## config.mk

```make
export PLATFORM = asap7
export DESIGN_NAME = cpu_hazard_unit
export DESIGN_NICKNAME = d
export VERILOG_FILES = /design/src/rtl/cpu_hazard_unit.sv
export SDC_FILE = /design/constraint.sdc
export NUM_CORES = 1
export LEC_CHECK = 0
export ABC_AREA = 1
export BUFFER_PORTS_ARGS = -buffer_cell BUFx2_ASAP7_75t_R
export CORE_ASPECT_RATIO = 0.6
export CORE_MARGIN = 2
export CORE_UTILIZATION = 55
export CORNER = TC
export DETAILED_ROUTE_END_ITERATION = 12
export PLACE_DENSITY_LB_ADDON = 0.12
export REMOVE_ABC_BUFFERS = 1
export SLEW_MARGIN = 20
export SYNTH_ARGS = -nofsm -noshare
export SYNTH_HDL_FRONTEND = slang
export SYNTH_SLANG_ARGS = --single-unit
```

## constraint.sdc

```tcl
# times in ps, capacitances in fF
create_clock -name clk -period 538 [get_ports clk]
set_input_delay 107.6 -clock clk [delete_from_list [all_inputs] [get_ports clk]]
set_output_delay 107.6 -clock clk [all_outputs]
set_load 2 [all_outputs]
```

## src/rtl/cpu_hazard_unit.sv

```systemverilog
// cpu_hazard_unit
//   Operand forwarding and interlock control for the decode stage. Keeps a
//   scoreboard of the instructions in the NSTAGE stages after decode. For each
//   decode operand it picks the youngest in-flight producer. If that result is
//   already available, the unit forwards it. Otherwise it stalls fetch/decode
//   and inserts a bubble.
//
// Ports
//   clk, reset          clock (rising edge), asynchronous active-low reset
//   i_dec_*             decoded instruction: valid, operand regs + use flags,
//                       destination write enable/reg, load flag
//   i_flush             kill the instruction currently in decode
//   i_stage_data        result at the output of each tracked stage
//   o_stall             hold PC/decode and insert a bubble
//   o_fwd_hit/sel/data  per-operand forward enable, source stage, value
//   o_stall_cnt         saturating count of stall cycles
module cpu_hazard_unit #(
    parameter int unsigned DW      = 16,
    parameter int unsigned NREG    = 8,
    parameter int unsigned NSTAGE  = 2,
    parameter int unsigned ALU_RDY = 0,
    parameter int unsigned LD_RDY  = 1,
    parameter int unsigned CNTW    = 16,
    localparam int unsigned RW     = (NREG > 1) ? $clog2(NREG) : 1,
    localparam int unsigned SW     = (NSTAGE > 1) ? $clog2(NSTAGE) : 1
) (
    input  logic                         clk,
    input  logic                         reset,
    input  logic                         i_dec_valid,
    input  logic [RW-1:0]                i_dec_rx,
    input  logic                         i_dec_rx_use,
    input  logic [RW-1:0]                i_dec_ry,
    input  logic                         i_dec_ry_use,
    input  logic                         i_dec_wr_en,
    input  logic [RW-1:0]                i_dec_rd,
    input  logic                         i_dec_is_load,
    input  logic                         i_flush,
    input  logic [NSTAGE-1:0][DW-1:0]    i_stage_data,
    output logic                         o_stall,
    output logic                         o_fwd_hit_a,
    output logic [SW-1:0]                o_fwd_sel_a,
    output logic [DW-1:0]                o_fwd_data_a,
    output logic                         o_fwd_hit_b,
    output logic [SW-1:0]                o_fwd_sel_b,
    output logic [DW-1:0]                o_fwd_data_b,
    output logic [CNTW-1:0]              o_stall_cnt
);

    if (!(ALU_RDY <= LD_RDY && LD_RDY < NSTAGE)) begin : g_bad_cfg
        $error("cpu_hazard_unit: require ALU_RDY <= LD_RDY < NSTAGE");
    end

    typedef struct packed {
        logic          valid;
        logic          wr_en;
        logic [RW-1:0] rd;
        logic          is_load;
    } entry_t;

    entry_t [NSTAGE-1:0] entry_q, entry_d;
    logic   [CNTW-1:0]   stall_cnt_q, stall_cnt_d;

    logic [NSTAGE-1:0] match_a, match_b, ready;
    logic              found_a, found_b;
    logic              hazard_a, hazard_b;
    logic              hit_a, hit_b;
    logic [SW-1:0]     sel_a, sel_b;

    // Per-stage match and result-availability flags.
    always_comb begin
        match_a = '0;
        match_b = '0;
        ready   = '0;
        for (int unsigned k = 0; k < NSTAGE; k++) begin
            match_a[k] = i_dec_valid && i_dec_rx_use && entry_q[k].valid &&
                         entry_q[k].wr_en && (entry_q[k].rd == i_dec_rx);
            match_b[k] = i_dec_valid && i_dec_ry_use && entry_q[k].valid &&
                         entry_q[k].wr_en && (entry_q[k].rd == i_dec_ry);
            ready[k]   = (k >= (entry_q[k].is_load ? LD_RDY : ALU_RDY));
        end
    end

    // Youngest match only: once found, older stages are ignored even when
    // the youngest producer is not ready yet (that is a hazard, not a miss).
    always_comb begin
        found_a  = 1'b0;
        found_b  = 1'b0;
        hit_a    = 1'b0;
        hit_b    = 1'b0;
        hazard_a = 1'b0;
        hazard_b = 1'b0;
        sel_a    = '0;
        sel_b    = '0;
        for (int unsigned k = 0; k < NSTAGE; k++) begin
            if (!found_a && match_a[k]) begin
                found_a = 1'b1;
                if (ready[k]) begin
                    hit_a = 1'b1;
                    sel_a = SW'(k);
                end else begin
                    hazard_a = 1'b1;
                end
            end
            if (!found_b && match_b[k]) begin
                found_b = 1'b1;
                if (ready[k]) begin
                    hit_b = 1'b1;
                    sel_b = SW'(k);
                end else begin
                    hazard_b = 1'b1;
                end
            end
        end
    end

    always_comb begin
        o_stall      = i_dec_valid && !i_flush && (hazard_a || hazard_b);
        o_fwd_hit_a  = hit_a;
        o_fwd_sel_a  = sel_a;
        o_fwd_data_a = hit_a ? i_stage_data[sel_a] : '0;
        o_fwd_hit_b  = hit_b;
        o_fwd_sel_b  = sel_b;
        o_fwd_data_b = hit_b ? i_stage_data[sel_b] : '0;
        o_stall_cnt  = stall_cnt_q;
    end

    // Scoreboard advance: decode enters stage 0 unless stalled or flushed;
    // downstream stages always shift.
    always_comb begin
        entry_d = '0;
        if (i_dec_valid && !o_stall && !i_flush) begin
            entry_d[0].valid   = 1'b1;
            entry_d[0].wr_en   = i_dec_wr_en;
            entry_d[0].rd      = i_dec_rd;
            entry_d[0].is_load = i_dec_is_load;
        end
        for (int unsigned k = 1; k < NSTAGE; k++) begin
            entry_d[k] = entry_q[k-1];
        end
    end

    always_comb begin
        stall_cnt_d = stall_cnt_q;
        if (o_stall && (stall_cnt_q != '1)) begin
            stall_cnt_d = stall_cnt_q + CNTW'(1);
        end
    end

    always_ff @(posedge clk or negedge reset) begin
        if (!reset) begin
            entry_q     <= '0;
            stall_cnt_q <= '0;
        end else begin
            entry_q     <= entry_d;
            stall_cnt_q <= stall_cnt_d;
        end
    end

endmodule

```

==> results.yml, run 1 <==
status:
  status: "complete, no violations"
timing:
  skew_ps: 4.88
  slew_headroom_pct: 59.4
  setup-violations-final: 0
  timing.final.crit_share_pct: 88.0
  hold_violations: 0
  hold_ws_ps: 57.3
  fmax_mhz: 2110
  maxSlewViolCount: 0
  rsz0062_at_grt: "false"
  setup_slack_ps: 64.8
  totalNegativeSetupSlack_ps: 0
  period_needed_ps: 473
  tightest_slew_ps: 130
logic_synthesis:
  ys.flop_type: "DFFASRHQNx1"
  yosysSeqAreaShare_pct: 26.5
  syn-instance-count: 302
  ys_types: 26
  synth-seq-cells: 27
  synth_area_um2: 38.6
  ys_warn_count: 1
  async_flop_share_pct: 100
  avgSynthCellArea_um2: 0.128
detailed_routing:
  drt-initial-drc-count: 37
  via_per_inst: 6.32
  avgRoutedWirePerCell_um: 1.93
  drt_wl_total_um: 907
  ant_nets: 0
  drc: 0
  first_pass_iters: 3
  via_count: 2963
finish:
  finish.utilization_pct: 71.4
  drive_gt1_share_pct: 37.6
  area_growth_pct: 23.5
  layout_commonest_cell: "BUFx2"
  nets: 473
  final_cell_mix: "101 x BUFx2, 39 x INVx1, 35 x NOR2x1"
  antenna_cells: 0
  nFillCells: 373
pwr:
  leakagePower_nw: 40.6
  peakVddDrop_v: 0.00145
  power.density_mw_per_mm2: 1940
global_routing:
  grt.overflow.total: 0
  grt_pass1_wl_um: 1380
  grt_usage_pct: 6.86
  grt_pass1_vias: 2716
  grt_max_degree: 35
clock_tree:
  cts_tree: "built"
  clock_path_buffers: 2
  cts-root-buf: "BUFx4"
  postCtsSetupBuffers: 0
  clkTransAtPathRegs_ps: 32
  clock_sinks: 27
  cts_hold_buf: 0
  insertion_delay_ps: 57
  htree_levels: 1
  numCtsBuffers: 3
  cts_resized: 0
setup_path:
  rr_worst_depth: 9
  crit_type: "flop to output pin"
  crit_fanout: 13
  cpMaxStageDelayCell: "DFFASRHQNx1"
  cp-startpoint: "entry_d[8]"
  endpoint_kind: "output pin"
  cp-start-kind: "flop"
  timing.rr.start: "entry_d[8]"
  critical_path.top_delay_family: "flip-flops"
  worstPathRequired_ps: 430
  slowest_delay_ps: 82
  crit_chain: "XNOR2x1, NOR2x1, NAND2x2, NAND2x1, INVx1, AO21x1, BUFx2"
  worstPathArrival_ps: 366
  crit_buf_inv: 2
  cp.depth: 7
placement:
  dp_hpwl_um: 785
  portBuffers: 101
  place_congestion: 0.535
  dp_slack_ps: 85.5
floorplan:
  die_width_um: 14.8
  die_y_um: 10.5
  start_util_pct: 57.8
  core-area_um2: 66.7
  io-pin-count: 102
  rows: 23
  fp.dieArea_um2: 155
hold_path:
  hold_start: "entry_d[10]"
  hp-class: "flop to flop"
  holdPathStages: 1
flow_run:
  drv_cap: 0
[metrics by stage]
step	instance area [um^2]	power [W]	cells
after floorplan	38.3	0.0000520	316
after global placement	47.3	0.0000622	465
after detailed placement	47.3	0.0000625	465
after CTS	47.7	0.0000934	469
after global routing	47.7	0.0000961	469
final	47.7	0.0000924	469
[cells in the mapped netlist, types with 4 or more instances]
cell type	count	share of area, %
AND2x2	5	1.1
AND3x1	24	5.4
AO21x1	12	2.7
AOI21x1	21	6.3
AOI22x1	4	1.5
BUFx2	7	1.3
DFFASRHQNx1	27	27
INVx1	39	4.4
INVx2	14	2.1
NAND2x1	34	7.7
NAND2x2	6	2.3
NOR2x1	35	7.9
NOR2x2	9	3.4
NOR3x1	16	6.6
OAI22x1	16	6.0
XNOR2x1	6	2.7
XOR2x2	14	5.8
[cells by family (layout without fill, tap and decap cells)]
| kind of cell | count (synthesis) | after routing | share of synthesized area, % |
|---|---|---|---|
| flops | 27 | 27 | 26.5 |
| compound gates | 55 | 55 | 17.2 |
| simple gates | 133 | 133 | 37.2 |
| other cells | 1 | 27 | 0.113 |
| xor+xnor | 20 | 20 | 8.54 |
| buf+inv | 66 | 161 | 10.4 |
[layer usage]
| layer | vias to the layer above | routed length, um | track usage [%] |
|---|---|---|---|
| M1 | 1161 | - | - |
| M2 | 1543 | 382 | 17.3 |
| M3 | 213 | 370 | 11.9 |
| M4 | 46 | 119 | 2.73 |
| M5 | 0 | 34 | 1.62 |
| M6 | 0 | 0 | 0 |
| M7 | - | 0 | 0 |
[report_power, final]
part	switching [W]	internal (W)
Combinational	0.0000132	0.0000104
Sequential	0.00000156	0.0000361
Clock	0.0000196	0.0000116
Total	0.0000343	0.0000581
[flip-flops by register name (all words and copies together) (netlist names)]
signal and count:
o_stall_cnt 16, entry_q 5, entry_d 6
[final timing paths]
path                       slack, ps               end
max in group asynchronous        446        entry_d[6]
min                               57       entry_q[10]
max                               65  o_fwd_data_b[15]
min in group asynchronous         65    o_stall_cnt[1]
min reg2reg                       57       entry_q[10]
max reg2reg                      214   o_stall_cnt[13]
[layout make-up]
class,count,area (um^2),share of cell area [%]
multi-input combinational,208,24.3,51.0
clock buffer,3,0.306,0.642
tie,27,1.18,2.48
timing repair buffer,103,7.60,15.9
tap,46,1.34,2.81
inverter,54,2.60,5.44
sequential,27,10.2,21.5
clock inverter,1,0.117,0.245
(Power assumes the default switching activity.)
==> inputs of run 2 (changes only) <==
--- a/config.mk
+++ b/config.mk
@@ -8,7 +8,7 @@
 export ABC_AREA = 1
 export BUFFER_PORTS_ARGS = -buffer_cell BUFx2_ASAP7_75t_R
 export CORE_ASPECT_RATIO = 0.6
-export CORE_MARGIN = 2
+export CORE_MARGIN = 1.2
 export CORE_UTILIZATION = 55
 export CORNER = TC
 export DETAILED_ROUTE_END_ITERATION = 12
==> run 2 against run 1 <==
Effect of this change: sequential cell count unchanged; clock skew shrank 0.89 ps; final area is essentially flat; die area is 24% lower; power fell by 1.2%; global-route usage rose by 1.8 points; critical path depth is the same; sequential share of layout area about the same; cell count is the same; critical endpoint is now o_fwd_data_b[13]; largest power group unchanged.
==> results.yml, run 2 (same netlist as run 1, synthesis figures left out) <==
status:
  status: "complete, no violations"
setup_path:
  crit_chain: "XNOR2x1, NOR2x1, NAND2x2, NAND2x1, INVx1, AO21x1, BUFx2"
  worstPathArrival_ps: 366
  endpoint_kind: "output pin"
  cp-startpoint: "entry_d[8]"
  cp.depth: 7
  critical_path.top_delay_family: "flip-flops"
  crit_fanout: 13
  cpMaxStageDelayCell: "DFFASRHQNx1"
  crit_buf_inv: 2
  crit_type: "flop to output pin"
  rr_worst_depth: 6
  slowest_delay_ps: 80
  cp-start-kind: "flop"
  timing.rr.start: "o_stall_cnt[0]"
  worstPathRequired_ps: 430
timing:
  fmax_mhz: 2110
  maxSlewViolCount: 0
  rsz0062_at_grt: "false"
  skew_ps: 4.00
  timing.final.crit_share_pct: 88.0
  hold_violations: 0
  hold_ws_ps: 57.8
  setup-violations-final: 0
  totalNegativeSetupSlack_ps: 0
  tightest_slew_ps: 129
  period_needed_ps: 473
  slew_headroom_pct: 59.6
clock_tree:
  clock_path_buffers: 2
  cts_resized: 0
  cts_hold_buf: 0
  insertion_delay_ps: 56
  clock_sinks: 27
  postCtsSetupBuffers: 0
  htree_levels: 1
  cts-root-buf: "BUFx4"
  numCtsBuffers: 3
  clkTransAtPathRegs_ps: 28
  cts_tree: "built"
hold_path:
  hold_start: "entry_d[10]"
  holdPathStages: 1
  hp-class: "flop to flop"
placement:
  place_congestion: 0.543
  dp_hpwl_um: 702
  portBuffers: 101
detailed_routing:
  first_pass_iters: 2
  m4WireLength_um: 76
  drt-initial-drc-count: 22
  avgRoutedWirePerCell_um: 1.79
  via_count: 3098
  m3WireLength_um: 368
  via_per_inst: 6.61
  drc: 0
  drt_wl_total_um: 840
  ant_nets: 0
  wl_m2_um: 340
finish:
  largest_reg_flops: 16
  area_growth_pct: 23.4
  drive_gt1_share_pct: 37.6
  layout_commonest_cell: "BUFx2"
  final_cell_mix: "102 x BUFx2, 39 x INVx1, 35 x NOR2x1"
  nets: 473
  antenna_cells: 0
floorplan:
  core-area_um2: 66.7
  rows: 23
  fp.dieArea_um2: 117
  die_width_um: 13.2
  die_y_um: 8.89
  start_util_pct: 57.8
  io-pin-count: 102
global_routing:
  grt_max_degree: 35
  grt_pass1_wl_um: 1320
  grt_usage_pct: 8.64
  grt.overflow.total: 0
  grt_pass1_vias: 2746
pwr:
  peakVddDrop_v: 0.00160
  power.density_mw_per_mm2: 1920
  leakagePower_nw: 40.5
flow_run:
  drv_cap: 0
## run 2: final timing paths
check	slack, ps	endpoint
min in group asynchronous	66	o_stall_cnt[5]
max reg2reg	212	o_stall_cnt[6]
max in group asynchronous	443	o_stall_cnt[15]
max	65	o_fwd_data_b[13]
min	58	entry_q[10]
min reg2reg	58	entry_q[10]
## run 2: layout make-up
cell class,count,area [um^2]
inverter,54,2.60
tap,46,1.34
multi-input combinational,208,24.3
clock buffer,4,0.379
timing repair buffer,103,7.60
sequential,27,10.2
tie,27,1.18
fill,393,19.1
## run 2: metal layers
layer | track usage [%] | part of all wire, % | vias to the layer above
M3 | 15.5 | 44 | 226
M5 | 3.25 | 6.4 | 0
M4 | 2.63 | 9.0 | 74
M2 | 20.9 | 40 | 1639
M7 | 0 | 0 | -
M6 | 0 | 0 | 0
M1 | - | - | 1159
## run 2: report_power, final
group	internal [W]	leakage, nW	switching (W)
sequential	0.0000362	3.99	0.00000153
combinational	0.0000104	36.1	0.0000131
clock	0.0000120	0.426	0.0000180
total	0.0000586	40.5	0.0000326
## run 2: worst reg2reg max path, delay by kind of cell, from the launching register on
kind	cells	stage delay (ps)
simple gates	5	194
flops	1	84
compound gates	1	33
## run 2: stage by stage
stage | total power (W) | instance area (um^2) | util (%) | instances | worst slack (ps)
final | 0.0000913 | 47.6 | 71.4 | 469 | 64.7
after CTS | 0.0000911 | 47.6 | 71.4 | 469 | 67.2
after global routing | 0.0000939 | 47.6 | 71.4 | 469 | 50.3
after detailed placement | 0.0000623 | 47.3 | 70.8 | 465 | 77.7
after floorplan | 0.0000520 | 38.3 | - | 316 | 66.3
after global placement | 0.0000620 | 47.3 | 70.8 | 465 | 84.5
==> inputs of run 3 (changes only) <==
--- a/config.mk
+++ b/config.mk
@@ -5,11 +5,11 @@
 export SDC_FILE = /design/constraint.sdc
 export NUM_CORES = 1
 export LEC_CHECK = 0
-export ABC_AREA = 1
+export ABC_AREA = 0
 export BUFFER_PORTS_ARGS = -buffer_cell BUFx2_ASAP7_75t_R
 export CORE_ASPECT_RATIO = 0.6
 export CORE_MARGIN = 1.2
-export CORE_UTILIZATION = 55
+export CORE_UTILIZATION = 51
 export CORNER = TC
 export DETAILED_ROUTE_END_ITERATION = 12
 export PLACE_DENSITY_LB_ADDON = 0.12
==> run 3 against run 2 <==
Effect of this change: cell count is 28% lower; largest power group unchanged; clock skew is 1.9 ps higher; clock-buffer cell count is 1 lower; hold slack worse by 8.7 ps; first-iteration DRC count grew to 3.7 times the previous value; highest routed layer unchanged; area after synthesis is 32% lower.
==> results.yml, run 3 <==
status:
  status: "complete, no violations"
clock_tree:
  postCtsSetupBuffers: 0
  cts_tree: "built"
  numCtsBuffers: 3
  cts_resized: 0
  insertion_delay_ps: 52
  clock_path_buffers: 2
  htree_levels: 1
  cts-root-buf: "BUFx2"
  clock_sinks: 27
  cts_hold_buf: 0
  clkTransAtPathRegs_ps: 47
finish:
  largest_reg_flops: 16
  drive_gt1_share_pct: 48.2
  nets: 351
  antenna_cells: 0
  final_cell_mix: "104 x BUFx2, 28 x AO22x1, 27 x DFFASRHQNx1, 27 x TIEHIx1, 23 x INVx1"
  layout_commonest_cell: "BUFx2"
  area_growth_pct: 35.2
floorplan:
  core-area_um2: 47.1
  fp.dieArea_um2: 92.3
  rows: 19
  start_util_pct: 55.4
  die_y_um: 7.94
  io-pin-count: 102
  die_width_um: 11.6
pwr:
  leakagePower_nw: 29.9
  peakVddDrop_v: 0.00119
  power.density_mw_per_mm2: 2370
timing:
  slew_headroom_pct: 62.7
  rsz0062_at_grt: "false"
  totalNegativeSetupSlack_ps: 0
  setup_slack_ps: 64.2
  timing.final.crit_share_pct: 88.1
  tightest_slew_ps: 119
  period_needed_ps: 474
  fmax_mhz: 2110
  setup-violations-final: 0
  hold_violations: 0
  skew_ps: 5.89
  maxSlewViolCount: 0
setup_path:
  worstPathArrival_ps: 366
  worstPathRequired_ps: 430
  crit_type: "flop to output pin"
  rrSetupSlack_ps: 189
  endpoint_kind: "output pin"
  crit_chain: "XNOR2x2, OR3x1, OR2x2, NOR2x1, AO21x1, OA21x2, BUFx2"
  rr_worst_depth: 6
  cp.depth: 7
  cp-start-kind: "flop"
  timing.rr.start: "entry_d[7]"
  crit_buf_inv: 1
  reg2reg_to: "o_stall_cnt[7]"
  crit_fanout: 21
  critical_path.top_delay_family: "simple AND/OR/NAND/NOR gates"
  cp-endpoint: "o_fwd_data_b[2]"
  cpMaxStageDelayCell: "DFFASRHQNx1"
  cp-startpoint: "entry_d[8]"
  slowest_delay_ps: 80
logic_synthesis:
  synthTopCellsByArea: "DFFASRHQNx1 39%, AO22x1 14%, XNOR2x1 6.0%"
  synth-compound-area-share_pct: 19.4
  synth-seq-cells: 27
  async_flop_share_pct: 100
  yosysSeqAreaShare_pct: 39.2
  yosys.area.top_type: "DFFASRHQNx1"
  synth.top_cell.area_share_pct: 39.2
  ys_warn_count: 1
  synth_fa_ha_area_share_pct: 0
  ys.flop_type: "DFFASRHQNx1"
  synth_most_common_cell: "AO22x1"
  synth_comb_area_leader: "simple AND/OR/NAND/NOR gates"
  synth_common_cells: "28 x AO22x1, 27 x DFFASRHQNx1, 23 x INVx1, 10 x NOR2x1"
  ys_types: 25
  synth-simple-area-share_pct: 19.9
  synth_area_um2: 26.1
  avgSynthCellArea_um2: 0.146
  synth_xor_area_share_pct: 14.6
  syn-instance-count: 179
placement:
  dp_slack_ps: 78.1
  portBuffers: 101
  dp_hpwl_um: 534
  place_congestion: 0.537
detailed_routing:
  ant_nets: 0
  drc: 0
  first_pass_iters: 3
  drt_wl_total_um: 624
  drt-initial-drc-count: 81
  avgRoutedWirePerCell_um: 1.84
  via_per_inst: 6.44
  via_count: 2184
hold_path:
  hp-class: "flop to flop"
flow_run:
  drv_cap: 0
global_routing:
  grt_max_degree: 28
  grt.overflow.total: 0
  grt_pass1_wl_um: 956
  grt_usage_pct: 8.00
  grt_pass1_vias: 2072
[run 3: cells by family after synthesis]
group | after synthesis
AND/OR/NAND/NOR | 54
buffers and inverters | 32
AO/OA/AOI/OAI | 42
XOR/XNOR | 23
flip-flops | 27
other | 1
[run 3: power by group]
group	internal (W)	total [W]	switching, W
Clock	0.00000677	0.0000249	0.0000182
Combinational	0.00000884	0.0000168	0.00000794
Sequential	0.0000406	0.0000420	0.00000136
[run 3: cell type report]
type	count	area [um^2]
tie	27	1.18
fill	270	11.8
sequential	27	10.2
tap	38	1.11
clock inverter	1	0.0875
clock buffer	3	0.219
multi-input combinational	119	14.1
timing repair buffer	101	7.36
inverter	23	1.01
[run 3: routing by layer]
metal / wire length (um) / share of wire [%] / track usage [%] / vias to the layer above
M1: - / - / - / 826
M2: 211 / 34 / 17.6 / 1120
M3: 259 / 42 / 14.9 / 168
M4: 76 / 12 / 3.59 / 70
M5: 77 / 12 / 3.26 / 0
M6: 0 / 0 / 0 / 0
M7: 0 / 0 / 0 / -
[run 3: worst register-to-register path: stages, from the launching register on]
cell	delay (ps)
DFFASRHQNx1	82
XNOR2x1	31
OR5x1	52
OA21x2	26
OR4x2	71
OR4x2	56
XNOR2x1	13
[run 3: per-stage QoR]
stage               instances  total power [W]  hold WS, ps  instance area (um^2)  utilization, %
floorplan                 196        0.0000508         49.5                  26.5               -
global placement          335        0.0000601         49.7                  35.0            74.2
detailed placement        335        0.0000603         51.3                  35.0            74.2
CTS                       339        0.0000838         49.1                  35.3            74.9
global route              339        0.0000871         50.9                  35.3            74.9
finish                    339        0.0000837         49.1                  35.3            74.9
[run 3: worst min-delay path by stage]
stage,start,endpoint,slack (ps),cells after the start
finish,entry_d[10],entry_q[10],49,1
global route,entry_d[10],entry_q[10],51,1
CTS,entry_d[10],entry_q[10],49,1
detailed placement,entry_d[10],entry_q[10],51,1
global placement,entry_d[10],entry_q[10],50,1
floorplan,entry_d[10],entry_q[10],50,1
